[config.mk]
export PLATFORM = ihp-sg13g2
export DESIGN_NAME = dsp_mac_pipelined
export DESIGN_NICKNAME = d
export VERILOG_FILES = /design/src/rtl/dsp_mac_pipelined.sv
export SDC_FILE = /design/constraint.sdc
export NUM_CORES = 1
export LEC_CHECK = 0
export BUFFER_PORTS_ARGS = -buffer_cell sg13g2_buf_4
export CORE_ASPECT_RATIO = 0.7
export CORE_MARGIN = 25
export CORE_UTILIZATION = 44
export DETAILED_ROUTE_END_ITERATION = 8
export SKIP_LAST_GASP = 1
export SLEW_MARGIN = 5
export SYNTH_ARGS = -nofsm -noshare
export SYNTH_HDL_FRONTEND = slang
export SYNTH_SLANG_ARGS = --single-unit
[constraint.sdc]
create_clock -name clk -period 14 [get_ports clk]
set_clock_uncertainty 0.15 [all_clocks]
set_input_delay 2.8 -clock clk [delete_from_list [all_inputs] [get_ports clk]]
set_output_delay 2.8 -clock clk [all_outputs]
set_load 0.02 [all_outputs]
[src/rtl/dsp_mac_pipelined.sv]
// Pipelined multiply-add/accumulate with valid/ready flow control, sized for one DSP slice.
// Define DSP_MAC_SAT_EN to clamp the result to the OUT_W range instead of truncating it.
module dsp_mac_pipelined #(
    parameter int A_W        = 17,
    parameter int B_W        = 17,
    parameter int C_W        = 32,
    parameter int C_SHIFT    = 17,
    parameter int C_KEEP     = 17,
    parameter int ACC_W      = 48,
    parameter int OUT_W      = 32,
    parameter int PIPE_DEPTH = 2
) (
    input  logic             clk,
    input  logic             rst_n,
    input  logic             in_valid,
    output logic             in_ready,
    input  logic [A_W-1:0]   a,
    input  logic [B_W-1:0]   b,
    input  logic [C_W-1:0]   c,
    input  logic [1:0]       op,
    input  logic             signed_mode,
    output logic             out_valid,
    input  logic             out_ready,
    output logic [OUT_W-1:0] out
);

    localparam logic [1:0] OP_ADD  = 2'd0;
    localparam logic [1:0] OP_SUB  = 2'd1;
    localparam logic [1:0] OP_ACC  = 2'd2;
    localparam logic [1:0] OP_LOAD = 2'd3;

    // Valid/ready: a beat moves when valid && ready; every stage advances together on w_en.
`ifdef DSP_MAC_SAT_EN
    localparam int CTL_W = 3;
`else
    localparam int CTL_W = 2;
`endif

    logic             w_en;
    logic [CTL_W-1:0] w_ctl;
    logic [ACC_W-1:0] w_a_ext;
    logic [ACC_W-1:0] w_b_ext;
    logic [ACC_W-1:0] w_prod;
    logic [C_KEEP-1:0] w_c_keep;
    logic [ACC_W-1:0] w_cterm;

    logic             w_f_valid;
    logic [CTL_W-1:0] w_f_ctl;
    logic [ACC_W-1:0] w_f_prod;
    logic [ACC_W-1:0] w_f_cterm;

    logic [ACC_W-1:0] w_res;
    logic             w_acc_wr;
    logic [OUT_W-1:0] w_out_val;

    logic             r_out_valid;
    logic [OUT_W-1:0] r_out;
    logic [ACC_W-1:0] r_acc;

    assign w_en     = !r_out_valid || out_ready;
    assign in_ready = w_en;

`ifdef DSP_MAC_SAT_EN
    assign w_ctl = {signed_mode, op};
`else
    assign w_ctl = op;
`endif

    always_comb begin
        w_a_ext  = {{(ACC_W-A_W){signed_mode & a[A_W-1]}}, a};
        w_b_ext  = {{(ACC_W-B_W){signed_mode & b[B_W-1]}}, b};
        w_prod   = w_a_ext * w_b_ext;
        w_c_keep = signed_mode ? C_KEEP'($signed(c) >>> C_SHIFT) : C_KEEP'(c >> C_SHIFT);
        w_cterm  = {{(ACC_W-C_KEEP){signed_mode & w_c_keep[C_KEEP-1]}}, w_c_keep};
    end

    // The first PIPE_DEPTH-1 stages carry product and addend; the last stage owns acc and out.
    generate
        if (PIPE_DEPTH > 1) begin : g_pipe
            localparam int N = PIPE_DEPTH - 1;
            logic             r_v     [N];
            logic [CTL_W-1:0] r_ctl   [N];
            logic [ACC_W-1:0] r_prod  [N];
            logic [ACC_W-1:0] r_cterm [N];

            always_ff @(posedge clk or negedge rst_n) begin
                if (!rst_n) begin
                    for (int i = 0; i < N; i++) begin
                        r_v[i]     <= 1'b0;
                        r_ctl[i]   <= '0;
                        r_prod[i]  <= '0;
                        r_cterm[i] <= '0;
                    end
                end else if (w_en) begin
                    r_v[0]     <= in_valid;
                    r_ctl[0]   <= w_ctl;
                    r_prod[0]  <= w_prod;
                    r_cterm[0] <= w_cterm;
                    for (int i = 1; i < N; i++) begin
                        r_v[i]     <= r_v[i-1];
                        r_ctl[i]   <= r_ctl[i-1];
                        r_prod[i]  <= r_prod[i-1];
                        r_cterm[i] <= r_cterm[i-1];
                    end
                end
            end

            assign w_f_valid = r_v[N-1];
            assign w_f_ctl   = r_ctl[N-1];
            assign w_f_prod  = r_prod[N-1];
            assign w_f_cterm = r_cterm[N-1];
        end else begin : g_comb
            assign w_f_valid = in_valid;
            assign w_f_ctl   = w_ctl;
            assign w_f_prod  = w_prod;
            assign w_f_cterm = w_cterm;
        end
    endgenerate

    always_comb begin
        w_res    = w_f_prod + w_f_cterm;
        w_acc_wr = 1'b0;
        case (w_f_ctl[1:0])
            OP_ADD:  w_res = w_f_prod + w_f_cterm;
            OP_SUB:  w_res = w_f_prod - w_f_cterm;
            OP_ACC: begin
                w_res    = r_acc + w_f_prod;
                w_acc_wr = 1'b1;
            end
            OP_LOAD: begin
                w_res    = w_f_prod + w_f_cterm;
                w_acc_wr = 1'b1;
            end
            default: w_res = w_f_prod + w_f_cterm;
        endcase
    end

`ifdef DSP_MAC_SAT_EN
    localparam logic [ACC_W-1:0] L_SMAX = {{(ACC_W-OUT_W+1){1'b0}}, {(OUT_W-1){1'b1}}};
    localparam logic [ACC_W-1:0] L_SMIN = {{(ACC_W-OUT_W+1){1'b1}}, {(OUT_W-1){1'b0}}};
    localparam logic [ACC_W-1:0] L_UMAX = {{(ACC_W-OUT_W){1'b0}}, {OUT_W{1'b1}}};

    // Unsigned beats still read r as two's complement so an underflowing SUB clamps to 0.
    always_comb begin
        w_out_val = w_res[OUT_W-1:0];
        if (w_f_ctl[2]) begin
            if ($signed(w_res) > $signed(L_SMAX))
                w_out_val = {1'b0, {(OUT_W-1){1'b1}}};
            else if ($signed(w_res) < $signed(L_SMIN))
                w_out_val = {1'b1, {(OUT_W-1){1'b0}}};
        end else begin
            if (w_res[ACC_W-1])
                w_out_val = '0;
            else if (w_res > L_UMAX)
                w_out_val = '1;
        end
    end
`else
    assign w_out_val = w_res[OUT_W-1:0];
`endif

    always_ff @(posedge clk or negedge rst_n) begin
        if (!rst_n) begin
            r_out_valid <= 1'b0;
            r_out       <= '0;
            r_acc       <= '0;
        end else if (w_en) begin
            r_out_valid <= w_f_valid;
            if (w_f_valid) begin
                r_out <= w_out_val;
                if (w_acc_wr)
                    r_acc <= w_res;
            end
        end
    end

    assign out_valid = r_out_valid;
    assign out       = r_out;

endmodule
Yosys cells after proc, flatten, opt, wreduce, memory -nomap -nowiden
Cells that the tools add are included.
- register bits after elaboration: 150
- add/subtract/negate cells: 3
- multipliers: 1
- eq/ne operators: 3
- mux-type cells: 3
- bitwise operators: 3
- reduce and logical (&&, ||, !) cells: 7
- operator list (kind ; count):
    case mux 48 bit (3 select lines) ; 1
    adder 48 bit ; 2
    subtractor 48 bit ; 1
    multiplier 18 x 18 -> 36 bit ; 1
    2-to-1 mux 17 bit ; 1
    == test 2 bit, second input constant ; 2
    OR reduction 2 bit ; 2
    bitwise AND 1 bit ; 3
    AND reduction 3 bit ; 1
    == test 2 x 1 -> 1 bit, second input constant ; 1
    logical NOT 2 bit ; 1
    AND reduction 2 bit ; 1
    logical NOT 1 bit ; 1
    logical OR 1 bit ; 1
    2-to-1 mux 1 bit ; 1

Depth between registers and ports, before layout
Gate-level depths: netlist of the first run.
- word-level depth: 4
- mapped depth: 35
- mapped depth without buffers: 26

Worst setup path after synthesis of the first run
OpenSTA, ideal clock, no wires.
- path type: input to register
- start: input b[4]
- end: register g_pipe.r_prod[31] (netlist name)
- library setup time: 0.128 ns
- arrival: 6.226 ns
- required time: 13.722 ns
- setup slack: 7.495 ns
- stages on the path: 34
- cells stage by stage: buf_8 -> buf_16 -> buf_16 -> nand2_1 -> xor2_1 -> xor2_1 -> xnor2_1 -> xnor2_1 -> buf_2 -> o21ai_1 -> buf_1 -> and2_1 -> xor2_1 -> xnor2_1 -> xnor2_1 -> or2_1 -> buf_1 -> a221oi_1 -> a221oi_1 -> o21ai_1 -> buf_4 -> a221oi_1 -> buf_2 -> a22oi_1 -> nor3_2 -> o21ai_1 -> a21oi_2 -> a21oi_2 -> o21ai_1 -> a21oi_2 -> o21ai_1 -> o21ai_1 -> xnor2_1 -> o21ai_1
- longest elaborated chain between the ends: 1
- ends and longest elaborated chain (element ; RTL line ; text):
    start, declared ; 18 ; input logic [B_W-1:0] b,
    multiplier 18 x 18 -> 36 bit ; 72 ; w_prod = w_a_ext * w_b_ext;
    end signal, assigned by index ; 102 ; r_prod[i] <= r_prod[i-1];
    end, declared ; 83 ; logic [ACC_W-1:0] r_prod [N];
No other way between the ends.
A chain may end at the register's enable or synchronous reset.

Final worst setup path of the first run
- start: input a[2]
- end: register g_pipe.r_prod[31] (netlist name)
- longest elaborated chain between the ends: 1
- ends and longest elaborated chain (element ; RTL line ; text):
    start, declared ; 17 ; input logic [A_W-1:0] a,
    multiplier 18 x 18 -> 36 bit ; 72 ;
No other way between the ends.

==> metrics.md, run 1 <==
| Metric | Value |
|---|---|
| Cell Area, Placed | `between 30000 and 40000 µm²` |
| Initial Util | `44.4%` |
| Mapped cell area | `approximately 40000 µm²` |
| Critical Path RT | `about 14000 ps` |
| Max Cap Viol | `0` |
| DP Wirelength | `approximately 66000 µm` |
| Cts bufs inserted | `slightly below 50` |
| Full die area | `roughly 120000 µm²` |
| Buffers on Ports | `roughly 90` |
| Simple-Gate Fraction of Synth Area | `between 20% and 30%` |
| DR top layer | `Metal5` |
| #FFs+latches synth | `116` |
| Final hold vios | `0` |
| Area leader, netlist | `xnor2_1` |
| CP top delay family | `compound AO/OA/AOI/OAI gates` |
| Reg power frac | `a little under a fifth` |
| Initial drt markers | `939` |
| Post-synth cell types | `37` |
| Fmax | `between 100 and 150 MHz` |
| CP Class | `in2reg` |
| Clk sinks | `116` |
| GPL Wtd Cong | `approximately 0.47` |
| Tap Count | `0` |
| Minimum clock period | `approximately 7600 ps` |
| Clock Latency Late Sink | `290 ps` |
| Diodes inserted | `0` |
| Root buf cell | `buf_16` |
| Critical Path Fanout Max | `8` |
| Status | `complete, but fails checks` |
| Largest net degree at the start of global routing | `17` |
| Pint | `about 2400 µW` |
| Total Routing Usage GR | `under 10%` |
| Post-synthesis compound-gate area fraction | `18.9%` |
| Power Dens Cells | `between 100 and 150 nW/µm²` |
| P&R area growth vs syn | `2.74%` |
| Final ANT Viol Nets | `0` |
| Gr ovfl total | `0` |
| Mapped Cells | `3385` |
| Main synth FF type | `dfrbpq_1` |
| Post-CTS setup buffers | `0` |
| Reg clk slew, reported paths | `roughly 20 ps` |
| Core Area | `about 90000 µm²` |
| Comb power frac | `65.7%` |
| Synth top area cells | `xnor2_1 (19%), dfrbpq_1 (14%), nand2_1 (11%)` |
| Avg Synthesized Cell Area | `~12 µm²` |
| Avg WL per Cell | `~23 µm` |
| Max-fanout violation count | `1` |
| RSZ-0062 raised after global routing | `false` |
| CP Capture Type | `flop` |
| Die height | `roughly 300 µm` |
| Psw | `1840 µW` |
| Fraction of post-synthesis cell area in the top cell type by area | `between 10% and 20%` |
| Post-synthesis mux area share | `about 1.7%` |
| Largest family of logic cells by synthesized area | `simple AND/OR/NAND/NOR gates` |
| Routed wire length | `approximately 80000 µm` |
| Worst hold path type | `reg2reg` |
| Synth Net Count | `between 3000 and 4000` |
| Fin Setup TNS | `0 ps` |
| Metal4 Wirelength | `between 1000 and 1500 µm` |
| Hold buffer count at CTS | `0` |
| Lkg Pwr | `between 3 and 4 µW` |
| Vias in the first global route | `between 20000 and 25000` |
| Sw frac | `between 40 and 50%` |
| Worst vdd ir | `around 0.005 V` |
| Metal3 WL | `around 40000 µm` |
| Via/cell ratio | `slightly above 6` |
| CTS H-Tree Depth | `5` |
| CP arrival | `~7600 ps` |
| First-pass GRT wire length | `about 130000 µm` |
| Final Cycle Share | `between 50% and 60%` |
| Die width | `between 400 and 500 µm` |
| CTS tree | `built` |
| Number of buffers and inverters on the critical path | `5` |
| Io pins | `between 100 and 150` |
| Max clock buf depth | `3` |
| CP Launch Type | `primary input` |
| Std-Cell Rows | `66` |
| Slew of the pin with the lowest slew margin | `between 800 and 900 ps` |
| Cell mode on critical path | `o21ai_1` |
| Failing checks | `fanout limit` |
| Post-route DRC | `0` |
| Sequential cell area fraction in the yosys report | `14.3%` |
| Initial antenna violation count | `0` |
| Clock Power Share | `approximately 16%` |
| Cts repair resizes | `0` |
| Relative slew margins | `67.5%` |
| Share of cells above drive strength 1 | `under 10%` |
| Finished Cell Area | `~40000 µm²` |
| Most frequent cell after synthesis | `nand2_1` |
| Area share of xor/xnor cells in the synthesized design | `25.6%` |
| Routed vias | `~21000` |
| Slew Limit Fails | `0` |
| Final setup fails | `0` |
| Delay of the slowest critical-path stage | `approximately 390 ps` |
| Yosys Warn Count | `1` |
| Commonest cells post-synth | `nand2_1 (576), xnor2_1 (526), o21ai_1 (381)` |
| Metal2 wire length | `approximately 37000 µm` |
| Critical path's slowest cell | `a221oi_1` |
| Layout fillers | `5646` |
| Layout Nets | `3489` |
| Pre-antenna DRT Iters | `5` |
routing by layer:
layer   vias up  global-route usage (%)
Metal3      273                    15.4
Metal5        -                       0
Metal4        4                  0.0172
Metal1    11300                       -
Metal2     9400                    17.5
worst reg2reg max path: stages (launching register included):
cell and delay (ps):
dfrbpq_1 220, nor4_1 470, nand4_1 300, nor4_2 350, a21oi_2 150, mux2_1 150
nand2_1 60, o21ai_1 190, a21o_1 220, xor2_1 130, nor3_1 200, nand3_1 120
nor3_1 220, nor3_2 110, o21ai_1 170, o21ai_1 110, nand4_1 80, a21o_1 150
a21o_1 120, o21ai_1 80, a21oi_1 170, a21oi_2 130, a21oi_1 100, a21oi_1 40
o21ai_1 60, xnor2_1 130, o21ai_1 70
power groups by stage:
| stage | registers [µW] | clock network (µW) | logic (µW) |
|---|---|---|---|
| after floorplan | 753 | 0 | 2330 |
| after global placement | 775 | 0 | 2730 |
| after detailed placement | 776 | 0 | 2770 |
| after CTS | 774 | 675 | 2780 |
| after global routing | 788 | 693 | 3120 |
| final | 772 | 673 | 2770 |
cells in the final DEF (no fill, tap or decap):
cell and instances:
a21o_1 65, a21oi_1 218, a21oi_2 9, a221oi_1 24, a22oi_1 73, and2_1 85, and3_1 16, and3_2 3
and4_1 4, buf_1 219, buf_16 49, buf_4 89, dfrbpq_1 116, inv_1 91, mux2_1 38, nand2_1 576
nand2_2 8, nand2b_1 72, nand3_1 70, nand3b_1 9, nand4_1 71, nor2_1 253, nor2_2 4, nor2b_1 38
nor2b_2 1, nor3_1 42, nor3_2 6, nor4_1 8, nor4_2 3, o21ai_1 381, or2_1 63, or3_1 18
or4_1 3, xnor2_1 526, xor2_1 175
final timing paths:
path | start | end | slack [ps] | cells past startpoint
setup / recovery | a[2] | g_pipe.r_prod[31]$_DFFE_PN0P_ | 6380 | 31
hold / removal | out[8]$_DFFE_PN0P_ | out[8]$_DFFE_PN0P_ | 130 | 2
setup reg to reg | g_pipe.r_cterm[2]$_DFFE_PN0P_ | out[31]$_DFFE_PN0P_ | 9410 | 26
hold reg to reg | out[8]$_DFFE_PN0P_ | out[8]$_DFFE_PN0P_ | 130 | 2
max in group asynchronous | rst_n | r_acc[5]$_DFFE_PN0P_ | 10160 | 5
min in group asynchronous | rst_n | g_pipe.r_cterm[8]$_DFFE_PN0P_ | 2570 | 1
state kept, by name (all words and copies together) (netlist names):
name            count
g_pipe.r_cterm     16
g_pipe.r_ctl        2
g_pipe.r_prod      32
g_pipe.r_v          1
out                32
out_valid           1
r_acc              32
cell type report:
type / count / area (µm²) / share of cell area, %
sequential: 116 / 5680 / 13.9
timing repair buffer: 308 / 2880 / 7.04
multi-input combinational: 2862 / 29600 / 72.4
clock inverter: 12 / 65.3 / 0.160
clock buffer: 49 / 2220 / 5.43
inverter: 79 / 430 / 1.05
metrics by stage:
step / util (%) / total power, µW / std cells / hold WS, ps / worst slack (ps)
after floorplan: - / 3080 / 3385 / 112 / 7500
after global routing: 45.7 / 4600 / 3426 / 148 / 5800
after global placement: 43.1 / 3500 / 3365 / 122 / 6170
after CTS: 45.7 / 4230 / 3426 / 135 / 6400
after detailed placement: 43.1 / 3550 / 3365 / 129 / 6110
final: 45.7 / 4220 / 3426 / 130 / 6380
logic make-up (layout without fill, tap and decap cells):
family | Yosys count | count (layout)
DFF | 116 | 116
buffers and inverters | 407 | 448
AOI/OAI and AO/OA | 770 | 770
and+or+nand+nor | 1353 | 1353
muxes | 38 | 38
xor gates and xnor gates | 701 | 701
Note: power is estimated with default switching activity, not from simulation.
==> inputs of run 2 (changes only) <==
==> constraint.sdc (replaced) <==
create_clock -name clk -period 6.2 [get_ports clk]
set_clock_uncertainty 0.15 [all_clocks]
set_input_delay 1.24 -clock clk [delete_from_list [all_inputs] [get_ports clk]]
set_output_delay 1.24 -clock clk [all_outputs]
set_load 0.02 [all_outputs]
==> run 2 against run 1 <==
Against the previous run:
- critical endpoint is now g_pipe.r_prod[30]$_DFFE_PN0P_
- setup slack worse by 5800 ps
- sequential share of layout area shrank 0.061 points
- the run still ends with fanout limit unresolved
- hold slack worse by 2.0 ps
- non-clock buffer count grew 22
- total power is 130% higher
- critical path depth fell by 3
- cell count up 0.64%
- highest routed layer is now Metal4
- routed wire length increased by 1.4%
- largest cell class unchanged
- critical path type unchanged
- sequential power up 130%
- via count up 0.85%
==> metrics.md, run 2 (synthesis gave the netlist of run 1 again) <==
| Metric | Value |
|---|---|
| Fin Setup TNS | `0 ps` |
| Largest net degree at the start of global routing | `17` |
| Total Routing Usage GR | `roughly 8.3%` |
| CP top delay family | `compound AO/OA/AOI/OAI gates` |
| Clk sinks | `~120` |
| Post-CTS setup buffers | `0` |
| Std-Cell Rows | `66` |
| Root buf cell | `buf_16` |
| CTS H-Tree Depth | `5` |
| CP Capture Type | `flop` |
| Critical path's slowest cell | `a221oi_1` |
| Routed vias | `approximately 21000` |
| Commonest cells after routing, fill and taps aside | `nand2_1 (576), xnor2_1 (526), o21ai_1 (381)` |
| Critical Path Fanout Max | `8` |
| Hold buffer count at CTS | `0` |
| Clock Latency Late Sink | `between 200 and 300 ps` |
| Full die area | `between 100000 and 150000 µm²` |
| CP Class | `in2reg` |
| Failing checks | `fanout limit` |
| Status | `complete, but fails checks` |
| Layout fillers | `between 5000 and 6000` |
| Die height | `302 µm` |
| Via/cell ratio | `just over 6` |
| Relative slew margins | `between 70% and 80%` |
| Slew Limit Fails | `0` |
| Max-fanout violation count | `1` |
| Most common cell after layout, fill and taps aside | `nand2_1` |
| Number of buffers and inverters on the critical path | `3` |
| Tap Count | `0` |
| Reg clk slew, reported paths | `20 ps` |
| CP Launch Type | `primary input` |
| Finished Cell Area | `approximately 41000 µm²` |
| Diodes inserted | `0` |
| Final setup fails | `0` |
| Critical Path RT | `about 6200 ps` |
| Cts bufs inserted | `49` |
| Gr ovfl total | `0` |
| Die width | `between 400 and 500 µm` |
| Power Dens Cells | `233 nW/µm²` |
| Buffers on Ports | `89` |
| Io pins | `~110` |
| Initial antenna violation count | `0` |
| Max Cap Viol | `0` |
| Worst hold path type | `reg2reg` |
| Cell mode on critical path | `o21ai_1` |
| Minimum clock period | `5590 ps` |
| First-pass GRT wire length | `~130000 µm` |
| Fmax | `roughly 180 MHz` |
| Initial drt markers | `a little over 900` |
| Slew of the pin with the lowest slew margin | `around 600 ps` |
| Pre-antenna DRT Iters | `5` |
| Avg WL per Cell | `23.1 µm` |
| DP Wirelength | `about 67000 µm` |
| Share of cells above drive strength 1 | `about 5.3%` |
| GPL Wtd Cong | `about 0.46` |
| Routed wire length | `approximately 80000 µm` |
| Cts repair resizes | `0` |
| Cell Area, Placed | `just under 40000 µm²` |
| Post-route DRC | `0` |
| RSZ-0062 raised after global routing | `false` |
| Final hold vios | `0` |
| Final Cycle Share | `between 90 and 100%` |
| P&R area growth vs syn | `3.19%` |
| Worst vdd ir | `around 0.011 V` |
| Lkg Pwr | `roughly 3.2 µW` |
| Initial Util | `44.4%` |
| Vias in the first global route | `about 22000` |
| Max clock buf depth | `3` |
| Layout Nets | `~3500` |
| Delay of the slowest critical-path stage | `between 300 and 400 ps` |
| Core Area | `between 80000 and 90000 µm²` |
| Final ANT Viol Nets | `0` |
| Util after Layout | `between 40% and 50%` |
| CTS tree | `built` |
| CP arrival | `~5600 ps` |
==> run 2: cell types whose count changed in the layout (fill, tap and decap cells not counted), sizes merged <==
cell  change
buf      +22
==> run 2: path summary, 6_finish.rpt <==
| path | cells after the start | endpoint | slack (ps) | from |
|---|---|---|---|---|
| hold / removal | 2 | g_pipe.r_prod[1]$_DFFE_PN0P_ | 130 | g_pipe.r_prod[1]$_DFFE_PN0P_ |
| setup reg to reg | 26 | r_acc[31]$_DFFE_PN0P_ | 1500 | g_pipe.r_cterm[2]$_DFFE_PN0P_ |
| max in group asynchronous | 6 | g_pipe.r_prod[31]$_DFFE_PN0P_ | 3720 | rst_n |
| setup / recovery | 28 | g_pipe.r_prod[30]$_DFFE_PN0P_ | 610 | a[7] |
| min in group asynchronous | 1 | out[11]$_DFFE_PN0P_ | 1000 | rst_n |
| hold reg to reg | 2 | g_pipe.r_prod[1]$_DFFE_PN0P_ | 130 | g_pipe.r_prod[1]$_DFFE_PN0P_ |
==> run 2: layer usage <==
metal	vias up	wire length [µm]	track usage (%)
Metal1	11300	-	-
Metal2	9543	36900	17.6
Metal3	273	41300	15.8
Metal4	0	1310	0
Metal5	-	0	0
==> run 2: layout make-up <==
type | instances | area, µm² | area share (%)
Multi-Input combinational cell | 2862 | 29600 | 72.1
Sequential cell | 116 | 5680 | 13.8
Timing Repair Buffer | 330 | 3060 | 7.45
Clock buffer | 49 | 2220 | 5.41
Inverter | 79 | 430 | 1.05
Clock inverter | 12 | 65.3 | 0.159
==> run 2: stage by stage <==
| stage | total power (µW) | instances | hold slack, ps | worst slack (ps) |
|---|---|---|---|---|
| global route | 10400 | 3448 | 146 | 113 |
| CTS | 9600 | 3448 | 134 | 646 |
| floorplan | 6950 | 3385 | 112 | 1260 |
| detailed placement | 8040 | 3387 | 129 | 336 |
| global placement | 7930 | 3387 | 124 | 413 |
| finish | 9570 | 3448 | 128 | 607 |
==> run 2: worst reg2reg max path: stages (launching register included) <==
cell	delay, ps
dfrbpq_1	220
nor4_1	500
nand4_1	330
nor4_2	350
a21oi_2	150
mux2_1	150
nand2_1	60
o21ai_1	210
a21o_1	230
xor2_1	140
nor3_1	200
nand3_1	120
nor3_1	200
nor3_2	110
o21ai_1	170
o21ai_1	120
nand4_1	80
a21o_1	150
a21o_1	120
o21ai_1	90
a21oi_1	190
a21oi_2	140
a21oi_1	100
a21oi_1	40
o21ai_1	60
xnor2_1	130
o21ai_1	70
==> run 2: where the power goes <==
part	switching, µW	internal (µW)	total [µW]
clock network	367	1150	1520
logic	3650	2660	6310
registers	181	1560	1740
total	4200	5370	9570
